<file path="src/rtl/if_fetch_pkg.sv">
// Shared types and default widths for the instruction-fetch front end.
package if_fetch_pkg;

    localparam int              PC_W_DEF     = 16;
    localparam int              INSTR_W_DEF  = 16;
    localparam logic [15:0]     RESET_PC_DEF = 16'h0000;

    typedef enum logic [1:0] {
        ST_START   = 2'd0,
        ST_FETCH   = 2'd1,
        ST_HOLD    = 2'd2,
        ST_DISCARD = 2'd3
    } fetch_state_e;

endpackage

</file>
<file path="src/rtl/if_skid_buf.sv">
// One-entry {instr, pc} holding buffer for a response that arrives while ID is stalled.
module if_skid_buf
    import if_fetch_pkg::*;
#(
    parameter int PC_W    = PC_W_DEF,
    parameter int INSTR_W = INSTR_W_DEF
) (
    input  logic               clk,
    input  logic               rst_n,
    input  logic               load,
    input  logic               unload,
    input  logic               clear,
    input  logic [INSTR_W-1:0] load_instr,
    input  logic [PC_W-1:0]    load_pc,
    output logic               full,
    output logic [INSTR_W-1:0] instr,
    output logic [PC_W-1:0]    pc
);

    logic               full_r;
    logic [INSTR_W-1:0] instr_r;
    logic [PC_W-1:0]    pc_r;

    // Buffer register: clear/unload empty it, load captures a new entry.
    always_ff @(posedge clk) begin
        if (!rst_n) begin
            full_r  <= 1'b0;
            instr_r <= '0;
            pc_r    <= '0;
        end else if (clear || unload) begin
            full_r  <= 1'b0;
        end else if (load) begin
            full_r  <= 1'b1;
            instr_r <= load_instr;
            pc_r    <= load_pc;
        end else begin
            full_r  <= full_r;
        end
    end

    assign full  = full_r;
    assign instr = instr_r;
    assign pc    = pc_r;

endmodule

</file>
<file path="src/rtl/if_fetch_unit.sv">
// Instruction-fetch stage: owns the PC, drives the imem req/ready handshake
// and loads the IF/ID register, honouring stall and redirect.
module if_fetch_unit
    import if_fetch_pkg::*;
#(
    parameter int              PC_W     = PC_W_DEF,
    parameter int              INSTR_W  = INSTR_W_DEF,
    parameter logic [PC_W-1:0] RESET_PC = PC_W'(RESET_PC_DEF)
) (
    input  logic               CLK,
    input  logic               RST_N,
    output logic               imem_req,
    output logic [PC_W-1:0]    imem_addr,
    input  logic               imem_ready,
    input  logic [INSTR_W-1:0] imem_rdata,
    input  logic               stall,
    input  logic               redirect,
    input  logic [PC_W-1:0]    redirect_pc,
    output logic [PC_W-1:0]    pc,
    output logic               ifid_valid,
    output logic [INSTR_W-1:0] ifid_instr,
    output logic [PC_W-1:0]    ifid_pc,
    output logic [PC_W-1:0]    ifid_pc_next
);

    fetch_state_e       state_r, state_nxt_s;
    logic [PC_W-1:0]    pc_r, pc_nxt_s;
    logic [PC_W-1:0]    pend_addr_r;
    logic               pend_load_s;

    logic               ifid_valid_r;
    logic [INSTR_W-1:0] ifid_instr_r;
    logic [PC_W-1:0]    ifid_pc_r, ifid_pc_next_r;
    logic               ifid_load_s, ifid_flush_s;
    logic [INSTR_W-1:0] ifid_src_instr_s;
    logic [PC_W-1:0]    ifid_src_pc_s;

    logic               skid_load_s, skid_unload_s, skid_clear_s;
    logic               skid_full_s;
    logic [INSTR_W-1:0] skid_instr_s;
    logic [PC_W-1:0]    skid_pc_s;

    logic               req_s;
    logic [PC_W-1:0]    addr_s;

    if_skid_buf #(
        .PC_W    (PC_W),
        .INSTR_W (INSTR_W)
    ) u_skid (
        .clk        (CLK),
        .rst_n      (RST_N),
        .load       (skid_load_s),
        .unload     (skid_unload_s),
        .clear      (skid_clear_s),
        .load_instr (imem_rdata),
        .load_pc    (pc_r),
        .full       (skid_full_s),
        .instr      (skid_instr_s),
        .pc         (skid_pc_s)
    );

    // Next-state, next-PC and datapath controls; redirect outranks stall and fetch.
    always_comb begin
        state_nxt_s      = state_r;
        pc_nxt_s         = pc_r;
        pend_load_s      = 1'b0;
        ifid_load_s      = 1'b0;
        ifid_flush_s     = 1'b0;
        ifid_src_instr_s = imem_rdata;
        ifid_src_pc_s    = pc_r;
        skid_load_s      = 1'b0;
        skid_unload_s    = 1'b0;
        skid_clear_s     = 1'b0;
        req_s            = 1'b0;
        addr_s           = pc_r;
        case (state_r)
            ST_START: begin
                state_nxt_s = ST_FETCH;
                if (redirect) begin
                    pc_nxt_s     = redirect_pc;
                    ifid_flush_s = 1'b1;
                    skid_clear_s = 1'b1;
                end else begin
                    pc_nxt_s = pc_r;
                end
            end
            ST_FETCH: begin
                req_s = 1'b1;
                if (redirect) begin
                    pc_nxt_s     = redirect_pc;
                    ifid_flush_s = 1'b1;
                    skid_clear_s = 1'b1;
                    if (!imem_ready) begin
                        pend_load_s = 1'b1;
                        state_nxt_s = ST_DISCARD;
                    end else begin
                        state_nxt_s = ST_FETCH;
                    end
                end else if (imem_ready) begin
                    pc_nxt_s = pc_r + PC_W'(1);
                    if (!stall || !ifid_valid_r) begin
                        ifid_load_s = 1'b1;
                        state_nxt_s = ST_FETCH;
                    end else begin
                        skid_load_s = 1'b1;
                        state_nxt_s = ST_HOLD;
                    end
                end else begin
                    state_nxt_s = ST_FETCH;
                end
            end
            ST_HOLD: begin
                ifid_src_instr_s = skid_instr_s;
                ifid_src_pc_s    = skid_pc_s;
                if (redirect) begin
                    pc_nxt_s     = redirect_pc;
                    ifid_flush_s = 1'b1;
                    skid_clear_s = 1'b1;
                    state_nxt_s  = ST_FETCH;
                end else if (!stall && skid_full_s) begin
                    ifid_load_s   = 1'b1;
                    skid_unload_s = 1'b1;
                    state_nxt_s   = ST_FETCH;
                end else begin
                    state_nxt_s = ST_HOLD;
                end
            end
            ST_DISCARD: begin
                req_s  = 1'b1;
                addr_s = pend_addr_r;
                if (redirect) begin
                    pc_nxt_s = redirect_pc;
                end else begin
                    pc_nxt_s = pc_r;
                end
                if (imem_ready) begin
                    state_nxt_s = ST_FETCH;
                end else begin
                    state_nxt_s = ST_DISCARD;
                end
            end
            default: begin
                state_nxt_s = ST_START;
            end
        endcase
    end

    // FSM, PC and pending-address registers.
    always_ff @(posedge CLK) begin
        if (!RST_N) begin
            state_r     <= ST_START;
            pc_r        <= RESET_PC;
            pend_addr_r <= '0;
        end else begin
            state_r <= state_nxt_s;
            pc_r    <= pc_nxt_s;
            if (pend_load_s) begin
                pend_addr_r <= pc_r;
            end else begin
                pend_addr_r <= pend_addr_r;
            end
        end
    end

    // IF/ID pipeline register; payload is kept on flush, only valid drops.
    always_ff @(posedge CLK) begin
        if (!RST_N) begin
            ifid_valid_r   <= 1'b0;
            ifid_instr_r   <= '0;
            ifid_pc_r      <= '0;
            ifid_pc_next_r <= '0;
        end else if (ifid_flush_s) begin
            ifid_valid_r <= 1'b0;
        end else if (ifid_load_s) begin
            ifid_valid_r   <= 1'b1;
            ifid_instr_r   <= ifid_src_instr_s;
            ifid_pc_r      <= ifid_src_pc_s;
            ifid_pc_next_r <= ifid_src_pc_s + PC_W'(1);
        end else begin
            ifid_valid_r <= ifid_valid_r;
        end
    end

    assign imem_req     = req_s;
    assign imem_addr    = addr_s;
    assign pc           = pc_r;
    assign ifid_valid   = ifid_valid_r;
    assign ifid_instr   = ifid_instr_r;
    assign ifid_pc      = ifid_pc_r;
    assign ifid_pc_next = ifid_pc_next_r;

endmodule

</file>
<file path="config.mk">
export PLATFORM = asap7
export DESIGN_NAME = if_fetch_unit
export DESIGN_NICKNAME = d
export VERILOG_FILES = /design/src/rtl/if_fetch_pkg.sv /design/src/rtl/if_skid_buf.sv /design/src/rtl/if_fetch_unit.sv
export SDC_FILE = /design/constraint.sdc
export NUM_CORES = 1
export LEC_CHECK = 0
export BUFFER_PORTS_ARGS = -buffer_cell BUFx2_ASAP7_75t_R
export CORE_MARGIN = 1.5
export CORE_UTILIZATION = 40
export CORNER = BC
export DETAILED_ROUTE_END_ITERATION = 6
export PLACE_DENSITY = 0.74
export SLEW_MARGIN = 30
export SYNTH_ARGS = -nofsm -noshare
export SYNTH_HDL_FRONTEND = slang
export SYNTH_HIERARCHICAL = 1
export SYNTH_MINIMUM_KEEP_SIZE = 0
export SYNTH_SLANG_ARGS = --single-unit
export TNS_END_PERCENT = 1
</file>
<file path="constraint.sdc">
# times in ps, capacitances in fF
create_clock -name CLK -period 425 [get_ports CLK]
set_input_delay 85 -clock CLK [delete_from_list [all_inputs] [get_ports CLK]]
set_output_delay 85 -clock CLK [all_outputs]
set_load 1 [all_outputs]
</file>
# ---- Yosys cells after proc, flatten, opt, wreduce, memory -nomap -nowiden
# Cells that the tools add are included.
# Widths: inputs -> output; s select.
dict set report classes {
  n_addsub 2
  eq_ne 5
  mux 31
  bitwise 3
  n_reduce_logical 14
}
# operator n
set ops {}
lappend ops {{$mux 16} 6}
lappend ops {{$add 16x1->16 const B} 2}
lappend ops {{$pmux 16 s2} 1}
lappend ops {{$mux 1} 16}
lappend ops {{$mux 2} 6}
lappend ops {{$pmux 2 s4} 1}
lappend ops {{$reduce_and 2->1} 3}
lappend ops {{$reduce_or 2->1} 3}
lappend ops {{$reduce_or 3->1} 2}
lappend ops {{$eq 2x2->1 const B} 2}
lappend ops {{$ne 3x3->1 const B} 1}
lappend ops {{$not 1->1} 3}
lappend ops {{$eq 2x1->1 const B} 1}
lappend ops {{$logic_not 1->1} 2}
lappend ops {{$logic_not 2->1} 1}
lappend ops {{$logic_or 1x1->1} 2}
lappend ops {{$ne 2x1->1 const B} 1}
lappend ops {{$pmux 1 s2} 1}
lappend ops {{$logic_and 1x1->1} 1}
dict set report word_totals {
  regBits 116
  in_bits 37
  out_inout_bits 82
  wordCells 65
}

# ---- Depth between registers and ports, before layout
# Gate-level depths: netlist of the first run.
dict set report depth {
  word_depth 8
  mapped_depth 9
  depth_no_buf 7
}

# ---- Cells and area by module
# Netlist of the first run, hierarchy kept.
# module instances cells_each area_each_um2 seq_area_each_um2
set modules_own_cells {}
lappend modules_own_cells {if_fetch_unit 1 591 69.430 24.203}
lappend modules_own_cells {if_skid_buf 1 146 19.216 9.623}

# ---- Worst setup path after synthesis of the first run
# OpenSTA, ideal clock, no wires.
dict set report synth_timing {
  path_type {input port to flip-flop}
  from {in redirect}
  to {reg ifid_instr_r[10], in the netlist ifid_instr[10]}
  setup_time_ps 15.2
  arrival_time_ps 250.8
  required_time_ps 409.8
  slack_ps 159.0
  cell_stages 7
  path_buffers 3
  cell_sequence {INVx1 > AND5x1 > AO21x1 > BUFx2 > BUFx2 > BUFx2 > OA211x2}
}
dict set report synth_via {
  elab_chain_len 4
  word_cells_on_any_way 7
  cone_classes {mux: 5; bitwise: 1; reduce/logical: 1}
}
# element line
set synth_rtl {}
lappend synth_rtl {{start: declaration} if_fetch_unit.sv:17} ;# input logic redirect,
lappend synth_rtl {{$mux 1} {if_fetch_unit.sv:79, if_fetch_unit.sv:89, if_fetch_unit.sv:115}}
lappend synth_rtl {{$mux 1} --}
lappend synth_rtl {{$not 1->1 (no line)} --}
lappend synth_rtl {{$reduce_and 2->1 (no line) (*)} --}
lappend synth_rtl {{end signal: assignment} if_fetch_unit.sv:176} ;# ifid_instr_r <= ifid_src_instr_s;
lappend synth_rtl {{end: declaration} if_fetch_unit.sv:32} ;# logic [INSTR_W-1:0] ifid_instr_r;
# Every way passes the cells marked *; elsewhere a longest branch is shown, timed or not.
# A chain may end at the register's enable or synchronous reset.

# ---- Final worst setup path of the first run
dict set report layout_timing {
  from {reg state_r[0]}
  to {out imem_addr[10]}
}
dict set report layout_via {
  elab_chain_len 2
}
# element line
set layout_rtl {}
lappend layout_rtl {{start: declaration} if_fetch_unit.sv:26} ;# fetch_state_e state_r, state_nxt_s;
lappend layout_rtl {{start signal: assignment} if_fetch_unit.sv:155} ;# state_r <= state_nxt_s;
lappend layout_rtl {{$eq 2x2->1} if_fetch_unit.sv:76} ;# case (state_r)
lappend layout_rtl {{$mux 16} if_fetch_unit.sv:76}
lappend layout_rtl {{end: declaration} if_fetch_unit.sv:13} ;# output logic [PC_W-1:0] imem_addr,
# No other way between the ends.

==> metrics.txt, run 1 <==
status completed; first-pass GRT wire length 3220 um; Root Buffer BUFx4; Power Dens Cells 10800 nW/um2; max_cap viols 0; Routed M3 length 940 um; final setup TNS 0 ps; M3 Usage GRT roughly 14%; DR vias 6808; GR Util All Layers 7.82%; Most Used Layer, Global Route M2; drt wl/cell 2.21 um; via-per-instance ratio roughly 7.2; Die Ht 17.9 um; vias in the first global route roughly 6.1k; fraction of the cycle the final worst path needs between 80% and 90%; DR iter-0 viols 229; Mean Syn Cell Area between 0.1 and 0.15 um2; P_sw 264 uW; largest family of logic cells by synthesized area compound AO/OA/AOI/OAI gates; Finished Layout Cells about 950; row cnt 54; Seq pwr share 40.7%; clk slew on worst S/H paths 11 ps; Seq/Total Area, Yosys a little under two fifths; n_diodes 0; Hold Crit Class flip-flop to flip-flop; Critical Path Start Type flip-flop; First-pass DRT Iterations 4; Initial Util 40.9%; Congestion Overflow GR 0; I/O pin count 119; Die Area about 320 um2; Switching Fraction 23.8%; hpwl dp about 1500 um; Nets about 870; pin count of the biggest net entering global routing 47; compound-cell area share of the yosys netlist about 29%; CP required 340 ps; clk sink count 116; Critical Path End Type output port; Clock Skew 3.75 ps; placed cell areas around 97 um2; CTS tree built; H-Tree Depth 4; clock latency on the worst-skew pair 62 ps; total power 1.11 mW; area share of the largest cell type after synthesis 38.2%; Final Cell Area 102 um2; RSZ-0062 raised after global routing no; most common cell after layout, fill and taps aside BUFx2; clock network power share around 45%; fmax about 2800 MHz; top post-synthesis cells by area DFFHQNx1 38%, OA211x2 12%, AO21x1 8.1%, INVx1 5.7%, NAND2x1 5.4%; final setup fails 0; WHS 42.7 ps; Final min period approximately 360 ps; M4 WL 231 um; Routed WL 2100 um; simple-gate share of the synthesized area 20.3%; Hold Buf Count CTS 0; drt drc 0; VDD IR-drop max approximately 0.0029 V; GR Util M2 18.3%; Worst Max-Slew Pin Slew 116 ps; Area Growth Syn to Fin 15.3%; Die Width 17.9 um; relative slew slack 63.7%; post-cts gate resize count 0; post-CTS setup buffers 0; clk buf depth 2; Synth area leader DFFHQNx1; reg-to-reg setup timing slack roughly 110 ps; M2 WL ~850 um; Crit Path Max Fanout 37; most frequent cells in the layout 122 x BUFx2, 116 x INVx1, 116 x DFFHQNx1, 92 x OA211x2, 82 x AO21x1; internal power 844 uW; Arr. time, crit path 276 ps; Mapped Area slightly below 90 um2; synthesized flop and latch total 116; adder-cell area share of the yosys netlist 0%; post-route ant nets 0; final hold violations 0; core area 217 um2; port bufs 118; type of the worst setup path flip-flop to output port; Pleak around 70 nW; Synth Instances 737; Netlist cell types 38; synth warn 33; CTS Buf Count 17; Inst Count DP 918; share of post-route cells with drive strength above 1 approximately 43%; RD Place Congestion about 0.57; M4 GRT Util about 3.4%; final slew viol count 0; post-synthesis xor/xnor area fraction between 1 and 1.5%; post-synth net total ~770; Comb pwr share 14.1%
-- metal layers --
metal / vias to the layer above / part of all wire (%)
M2: 3628 / 40
M5: 0 / 3.7
M7: - / 0
M1: 2702 / -
M3: 409 / 45
M4: 69 / 11
M6: 0 / 0
-- Yosys cell counts --
| cell | n |
|---|---|
| DFFHQNx1 | 116 |
| INVx1 | 116 |
| OA211x2 | 92 |
| AO21x1 | 82 |
| NAND2x1 | 55 |
| BUFx2 | 48 |
| AND3x1 | 44 |
| OA21x2 | 38 |
| OR2x2 | 29 |
| AND2x2 | 17 |
| OR3x1 | 16 |
| AOI21x1 | 8 |
| AND4x1 | 6 |
| OAI21x1 | 6 |
| XNOR2x2 | 6 |
| AO32x1 | 5 |
| BUFx3 | 5 |
| BUFx6f | 5 |
| NOR2x1 | 5 |
| OR4x1 | 5 |
| AND5x1 | 4 |
| AO221x1 | 4 |
| OR3x4 | 4 |
| OR4x2 | 3 |
| AO22x1 | 2 |
| AOI22x1 | 2 |
| NAND3x1 | 2 |
| OA22x2 | 2 |
| AO221x2 | 1 |
| AOI211x1 | 1 |
| INVx2 | 1 |
| NAND2x2 | 1 |
| NOR2x2 | 1 |
| NOR3x1 | 1 |
| OAI22x1 | 1 |
| OR2x4 | 1 |
| OR5x1 | 1 |
| XOR2x2 | 1 |
-- worst paths after layout --
path	startpoint	cells after the start	to
min	ifid_pc[0]$_SDFFE_PN0P_	1	ifid_pc[0]$_SDFFE_PN0P_
min reg2reg	ifid_pc[0]$_SDFFE_PN0P_	1	ifid_pc[0]$_SDFFE_PN0P_
max	state_r[0]$_SDFF_PN0_	6	imem_addr[10]
max reg2reg	state_r[1]$_SDFF_PN0_	7	u_skid/pc[1]$_SDFFE_PN0P_
-- logic make-up after synthesis --
group                  count (synthesis)
AO/OA/AOI/OAI                        244
AND/OR/NAND/NOR                      195
buffers and inverters                175
flip-flops                           116
XOR/XNOR                               7
-- registers in the layout, indices dropped and copies added (netlist names) --
register and flops:
ifid_pc 16, u_skid/instr 16, ifid_instr 16, state_r 2, u_skid/pc 16, ifid_valid 1
u_skid/full 1, pend_addr_r 16, pc 16, ifid_pc_next 16
-- final cells by class --
| type | instances | area [um2] |
|---|---|---|
| inverters | 117 | 5.13 |
| clock inverters | 1 | 0.0729 |
| well taps | 108 | 3.15 |
| clock buffers | 28 | 5.15 |
| repair buffers | 131 | 9.86 |
| flip-flops and latches | 116 | 33.8 |
| multi-input cells | 446 | 45.0 |
| fillers | 1129 | 114 |
-- power groups by stage --
| stage | Clock, mW | Sequential [mW] | Combinational, mW |
|---|---|---|---|
| floorplan | 0 | 0.458 | 0.120 |
| global placement | 0 | 0.462 | 0.156 |
| detailed placement | 0 | 0.462 | 0.157 |
| CTS | 0.502 | 0.451 | 0.157 |
| global route | 0.518 | 0.451 | 0.165 |
| finish | 0.501 | 0.451 | 0.156 |
-- metrics by stage --
step / util, % / setup slack, ps
after floorplan: - / 159
after global placement: 44.8 / 101
after detailed placement: 44.8 / 98.8
after CTS: 47.2 / 72.4
after global routing: 47.2 / 55.0
final: 47.2 / 63.6
-- critical path: stages, from the launching register on --
cell	delay, ps
DFFHQNx1	56
BUFx3	41
NOR2x1	14
BUFx3	35
NAND2x1	17
OA21x2	17
BUFx2	14
(Power assumes the default switching activity.)
==> inputs of run 2 (changes only) <==
==> constraint.sdc (replaced) <==
# times in ps, capacitances in fF
create_clock -name CLK -period 425 [get_ports CLK]
set_input_delay 127.5 -clock CLK [delete_from_list [all_inputs] [get_ports CLK]]
set_output_delay 127.5 -clock CLK [all_outputs]
set_load 1 [all_outputs]
==> run 2 against run 1 <==
Count of clock-buffer cells in the layout down 2. Via count up 1.4%. Clock power up 1%. Maximum frequency down 3.7%. Clock skew down 0.18 ps. Die area unchanged. Global-route usage about the same. Register-to-register slack better by 8 ps. Wire length about the same. Cell count up 0.42%. Worst hold slack worse by 1.7 ps. Sequential cell count unchanged.
==> metrics.txt, run 2 (synthesis gave the netlist of run 1 again) <==
status completed (unchanged); post-route ant nets 0 (unchanged); Routed WL 2100 um (about the same); Final min period 375 ps (was 361 ps); placed cell areas 97.1 um2 (was 97.0 um2); CP required 298 ps (was 340 ps); post-cts gate resize count 0 (unchanged); Die Width 17.9 um (unchanged); internal power 839 uW (was 844 uW); H-Tree Depth 4 (unchanged); GR Util All Layers 7.85% (was 7.82%); P_sw 276 uW (was 264 uW); Root Buffer BUFx4 (unchanged); drt drc 0 (unchanged); DR vias 6906 (was 6808); Arr. time, crit path 248 ps (was 276 ps); core area 217 um2 (unchanged); Critical Path End Type output port (unchanged); Power Dens Cells 10900 nW/um2 (was 10800 nW/um2); CTS Buf Count 17 (unchanged); I/O pin count 119 (unchanged); max_cap viols 0 (unchanged); RSZ-0062 raised after global routing no (unchanged); vias in the first global route 6091 (was 6116); DR iter-0 viols 235 (was 229); VDD IR-drop max 0.00330 V (was 0.00285 V); Die Area 320 um2 (unchanged); final setup fails 0 (unchanged); most common cell after layout, fill and taps aside BUFx2 (unchanged); relative slew slack 65.4% (was 63.7%); most frequent cells in the layout 120 x BUFx2, 116 x INVx1, 116 x DFFHQNx1, 92 x OA211x2, 82 x AO21x1 (was 122 x BUFx2, 116 x INVx1, 116 x DFFHQNx1, 92 x OA211x2, 82 x AO21x1); Critical Path Start Type flip-flop (unchanged); final hold violations 0 (unchanged); RD Place Congestion 0.570 (was 0.566); Area Growth Syn to Fin 15.6% (was 15.3%); CTS tree built (unchanged); type of the worst setup path flip-flop to output port (unchanged); clk sink count 116 (unchanged); fmax 2670 MHz (was 2770 MHz); clk buf depth 2 (unchanged); drt wl/cell 2.21 um (about the same); clock latency on the worst-skew pair 62 ps (about the same); WHS 41.0 ps (was 42.7 ps); Nets 868 (was 866); Seq pwr share 40.5% (was 40.7%); First-pass DRT Iterations 4 (unchanged); Clock Skew 3.57 ps (was 3.75 ps); pin count of the biggest net entering global routing 51 (was 47); final setup TNS 0 ps (unchanged); Hold Buf Count CTS 0 (unchanged); Initial Util 40.9% (unchanged); clock network power share 45.5% (was 45.2%); n_diodes 0 (unchanged); Switching Fraction 24.7% (was 23.8%); row cnt 54 (unchanged); final slew viol count 0 (unchanged); share of post-route cells with drive strength above 1 42.8% (was 42.6%); hpwl dp 1490 um (was 1530 um); M4 WL 235 um (was 231 um); Die Ht 17.9 um (unchanged); M2 WL 845 um (unchanged); clk slew on worst S/H paths 11 ps (about the same); Crit Path Max Fanout 32 (was 37); Comb pwr share 14.0% (was 14.1%); post-CTS setup buffers 0 (unchanged); Final Cell Area 102 um2 (about the same); fraction of the cycle the final worst path needs 88.3% (was 85.0%); Worst Max-Slew Pin Slew 111 ps (was 116 ps); Pleak 69.8 nW (was 69.7 nW); first-pass GRT wire length 3240 um (was 3220 um); port bufs 118 (unchanged); Congestion Overflow GR 0 (unchanged); Hold Crit Class flip-flop to flip-flop (unchanged); via-per-instance ratio 7.26 (was 7.19); Routed M3 length 945 um (was 940 um)
-- run 2: cell types whose count changed in the layout (fill, tap and decap cells not counted) --
cell and delta:
BUFx12 -3, BUFx2 -2, BUFx24 +1, BUFx3 +3, BUFx4f +2, BUFx6f -1
INVx3 +3, INVx5 +1
-- run 2: path summary, 6_finish.rpt --
check | cells after the start | slack [ps] | to | start
hold reg to reg | 1 | 41 | ifid_pc[0]$_SDFFE_PN0P_ | ifid_pc[0]$_SDFFE_PN0P_
setup / recovery | 5 | 50 | imem_addr[0] | state_r[1]$_SDFF_PN0_
setup reg to reg | 8 | 118 | u_skid/instr[9]$_SDFFE_PN0P_ | state_r[0]$_SDFF_PN0_
hold / removal | 1 | 41 | ifid_pc[0]$_SDFFE_PN0P_ | ifid_pc[0]$_SDFFE_PN0P_
-- run 2: power by group through the flow --
stage,Clock [mW],Sequential [mW],Combinational [mW]
after global routing,0.524,0.451,0.165
after global placement,0,0.462,0.157
final,0.507,0.451,0.156
after CTS,0.509,0.451,0.158
after floorplan,0,0.458,0.120
after detailed placement,0,0.462,0.157
-- run 2: critical path: stages, from the launching register on --
cell	delay, ps
DFFHQNx1	70
NOR2x1	19
BUFx3	35
NAND2x1	17
OA21x2	17
BUFx2	13
-- run 2: per-layer routing --
metal	up-vias	global-route usage, %	share of wire (%)
M7	-	0	0
M6	0	0	0
M5	0	2.20	3.3
M4	69	3.32	11
M3	455	14.3	45
M2	3674	18.7	40
M1	2708	-	-
-- run 2: area by class of cell --
| class | instances | area, um2 |
|---|---|---|
| inverter | 117 | 5.13 |
| clock inverter | 5 | 0.394 |
| fill | 1102 | 114 |
| timing repair buffer | 133 | 9.97 |
| multi-input combinational | 446 | 45.0 |
| sequential | 116 | 33.8 |
| clock buffer | 26 | 4.97 |
| tap | 108 | 3.15 |
-- run 2: stage by stage --
stage | total power, mW | util, % | setup WS (ps) | instances
4_1_cts | 1.12 | 47.3 | 55.8 | 951
5_1_grt | 1.14 | 47.3 | 40.4 | 951
2_1_floorplan | 0.578 | - | 117 | 737
3_3_place_gp | 0.619 | 44.8 | 79.2 | 920
3_5_place_dp | 0.619 | 44.8 | 75.8 | 920
6_report | 1.11 | 47.3 | 49.8 | 951
==> inputs of run 3 (changes only) <==
BUFFER_PORTS_ARGS = unset   (was -buffer_cell BUFx2_ASAP7_75t_R)
CORE_UTILIZATION = 55   (was 40)
DONT_BUFFER_PORTS = 1   (was unset)
PLACE_DENSITY = 0.85   (was 0.74)
==> run 3 against run 2 <==
Count of clock-buffer cells in the layout is 1 higher. Maximum frequency rose by 4.0%. Non-clock buffer count decreased by 122. Clock power grew 7.5%. Sequential cell count unchanged. Combinational power decreased by 23%. Cell count fell by 15%.
==> metrics.txt, run 3 (synthesis gave the netlist of run 1 again) <==
status completed (unchanged); Final Cell Area 93.5 um2 (was 102 um2); post-CTS setup buffers 0 (unchanged); Die Area 246 um2 (was 320 um2); via-per-instance ratio 8.11 (was 7.26); Clock Skew 4.02 ps (was 3.57 ps); Root Buffer BUFx4 (unchanged); first-pass GRT wire length 2990 um (was 3240 um); Congestion Overflow GR 0 (unchanged); I/O pin count 119 (unchanged); Slowest-stage cell, CP DFFHQNx1 (unchanged); H-Tree Depth 4 (unchanged); M4 WL 317 um (was 235 um); share of post-route cells with drive strength above 1 33.1% (was 42.8%); row cnt 46 (was 54); Hold Buf Count CTS 0 (unchanged); type of the worst setup path flip-flop to output port (unchanged); Die Width 15.7 um (was 17.9 um); RD Place Congestion 0.579 (was 0.570); most frequent cells in the layout 116 x INVx1, 116 x DFFHQNx1, 92 x OA211x2, 82 x AO21x1, 55 x NAND2x1 (was 120 x BUFx2, 116 x INVx1, 116 x DFFHQNx1, 92 x OA211x2, 82 x AO21x1); Routed M3 length 908 um (was 945 um); DR vias 6590 (was 6906); Hold Crit Class flip-flop to flip-flop (unchanged); relative slew slack 45.7% (was 65.4%); clk sink count 116 (unchanged); final slew viol count 0 (unchanged); clock latency on the worst-skew pair 62 ps (about the same); post-cts gate resize count 0 (unchanged); final setup TNS 0 ps (unchanged); Worst Max-Slew Pin Slew 174 ps (was 111 ps); max_cap viols 0 (unchanged); worst hold start ifid_pc[0]$_SDFFE_PN0P_ (unchanged); drt drc 0 (unchanged); CP required 298 ps (about the same); Nets 746 (was 868); Area Growth Syn to Fin 5.51% (was 15.6%); Critical Path Start Type flip-flop (unchanged); Pleak 64.1 nW (was 69.8 nW); post-route ant nets 0 (unchanged); final hold violations 0 (unchanged); RSZ-0062 raised after global routing no (unchanged); FF-to-FF Start state_r[1]$_SDFF_PN0_ (was state_r[0]$_SDFF_PN0_); placed cell areas 87.7 um2 (was 97.1 um2); Final min period 361 ps (was 375 ps); Cell Chain, Critical Path NOR2x1 -> BUFx3 -> NAND2x1 -> OA21x2 (was NOR2x1 -> BUFx3 -> NAND2x1 -> OA21x2 -> BUFx2); Initial Util 56.5% (was 40.9%); vias in the first global route 5833 (was 6091); Critical Path End Type output port (unchanged); hpwl dp 1430 um (was 1490 um); Arr. time, crit path 233 ps (was 248 ps); CTS Buf Count 17 (unchanged); Routed WL 1970 um (was 2100 um); fraction of the cycle the final worst path needs 84.9% (was 88.3%); clk buf depth 2 (unchanged); DR iter-0 viols 307 (was 235); n_diodes 0 (unchanged); max incr delay on CP 68 ps (was 70 ps); VDD IR-drop max 0.00361 V (was 0.00330 V); pin count of the biggest net entering global routing 121 (was 51); Power Dens Cells 11900 nW/um2 (was 10900 nW/um2); fmax 2770 MHz (was 2670 MHz); core area 157 um2 (was 217 um2); CTS tree built (unchanged); First-pass DRT Iterations 4 (unchanged); GR Util All Layers 9.48% (was 7.85%); M2 WL 641 um (was 845 um); Crit Path Max Fanout 32 (unchanged); port bufs 0 (was 118); Critical Path Source state_r[1]$_SDFF_PN0_ (unchanged); Die Ht 15.7 um (was 17.9 um); drt wl/cell 2.42 um (was 2.21 um); final setup fails 0 (unchanged); clk slew on worst S/H paths 11 ps (about the same)
-- run 3: cell types whose count changed in the layout (fill, tap and decap cells not counted), sizes merged --
cell,previous run,this run
BUF,159,38
INV,122,121
-- run 3: path summary, 6_finish.rpt --
kind,slack [ps],to,depth (start not counted)
hold reg to reg,41,ifid_pc[0]$_SDFFE_PN0P_,1
setup reg to reg,89,u_skid/instr[0]$_SDFFE_PN0P_,6
setup / recovery,64,imem_addr[3],4
hold / removal,41,ifid_pc[0]$_SDFFE_PN0P_,1
-- run 3: area by class of cell --
type	instances	area, um2
fillers	761	63.4
multi-input cells	446	45.0
inverters	117	5.13
clock inverters	4	0.292
well taps	92	2.68
flip-flops and latches	116	33.8
clock buffers	27	5.55
repair buffers	11	1.02
-- run 3: critical path: cells and delay by family (launching register included) --
kind	cells	cell delay, ps
flops	1	68
simple gates	2	36
compound gates	1	18
buf+inv	1	36
-- run 3: per-layer routing --
layer | share of wire, % | GRT usage (%) | vias to the layer above
M1 | - | - | 2464
M2 | 33 | 19.3 | 3407
M3 | 46 | 18.1 | 618
M4 | 16 | 5.60 | 101
M5 | 5.3 | 3.49 | 0
M6 | 0 | 0 | 0
M7 | 0 | 0 | -
-- run 3: per-stage QoR --
| stage | power (mW) | setup WS (ps) | util [%] | std cells | hold WS (ps) |
|---|---|---|---|---|---|
| 3_5_place_dp | 0.583 | 75.0 | 55.9 | 782 | 41.3 |
| 6_report | 1.12 | 64.1 | 59.6 | 813 | 41.2 |
| 3_3_place_gp | 0.581 | 79.0 | 55.9 | 782 | 40.7 |
| 2_1_floorplan | 0.578 | 117 | - | 737 | 39.0 |
| 4_1_cts | 1.12 | 66.9 | 59.6 | 813 | 41.8 |
| 5_1_grt | 1.14 | 56.2 | 59.6 | 813 | 43.5 |
-- run 3: power by group --
group          internal (mW)  switching, mW  leakage, nW
Sequential             0.436         0.0158         19.0
Combinational         0.0563         0.0641         39.6
Clock                  0.369          0.176         5.49
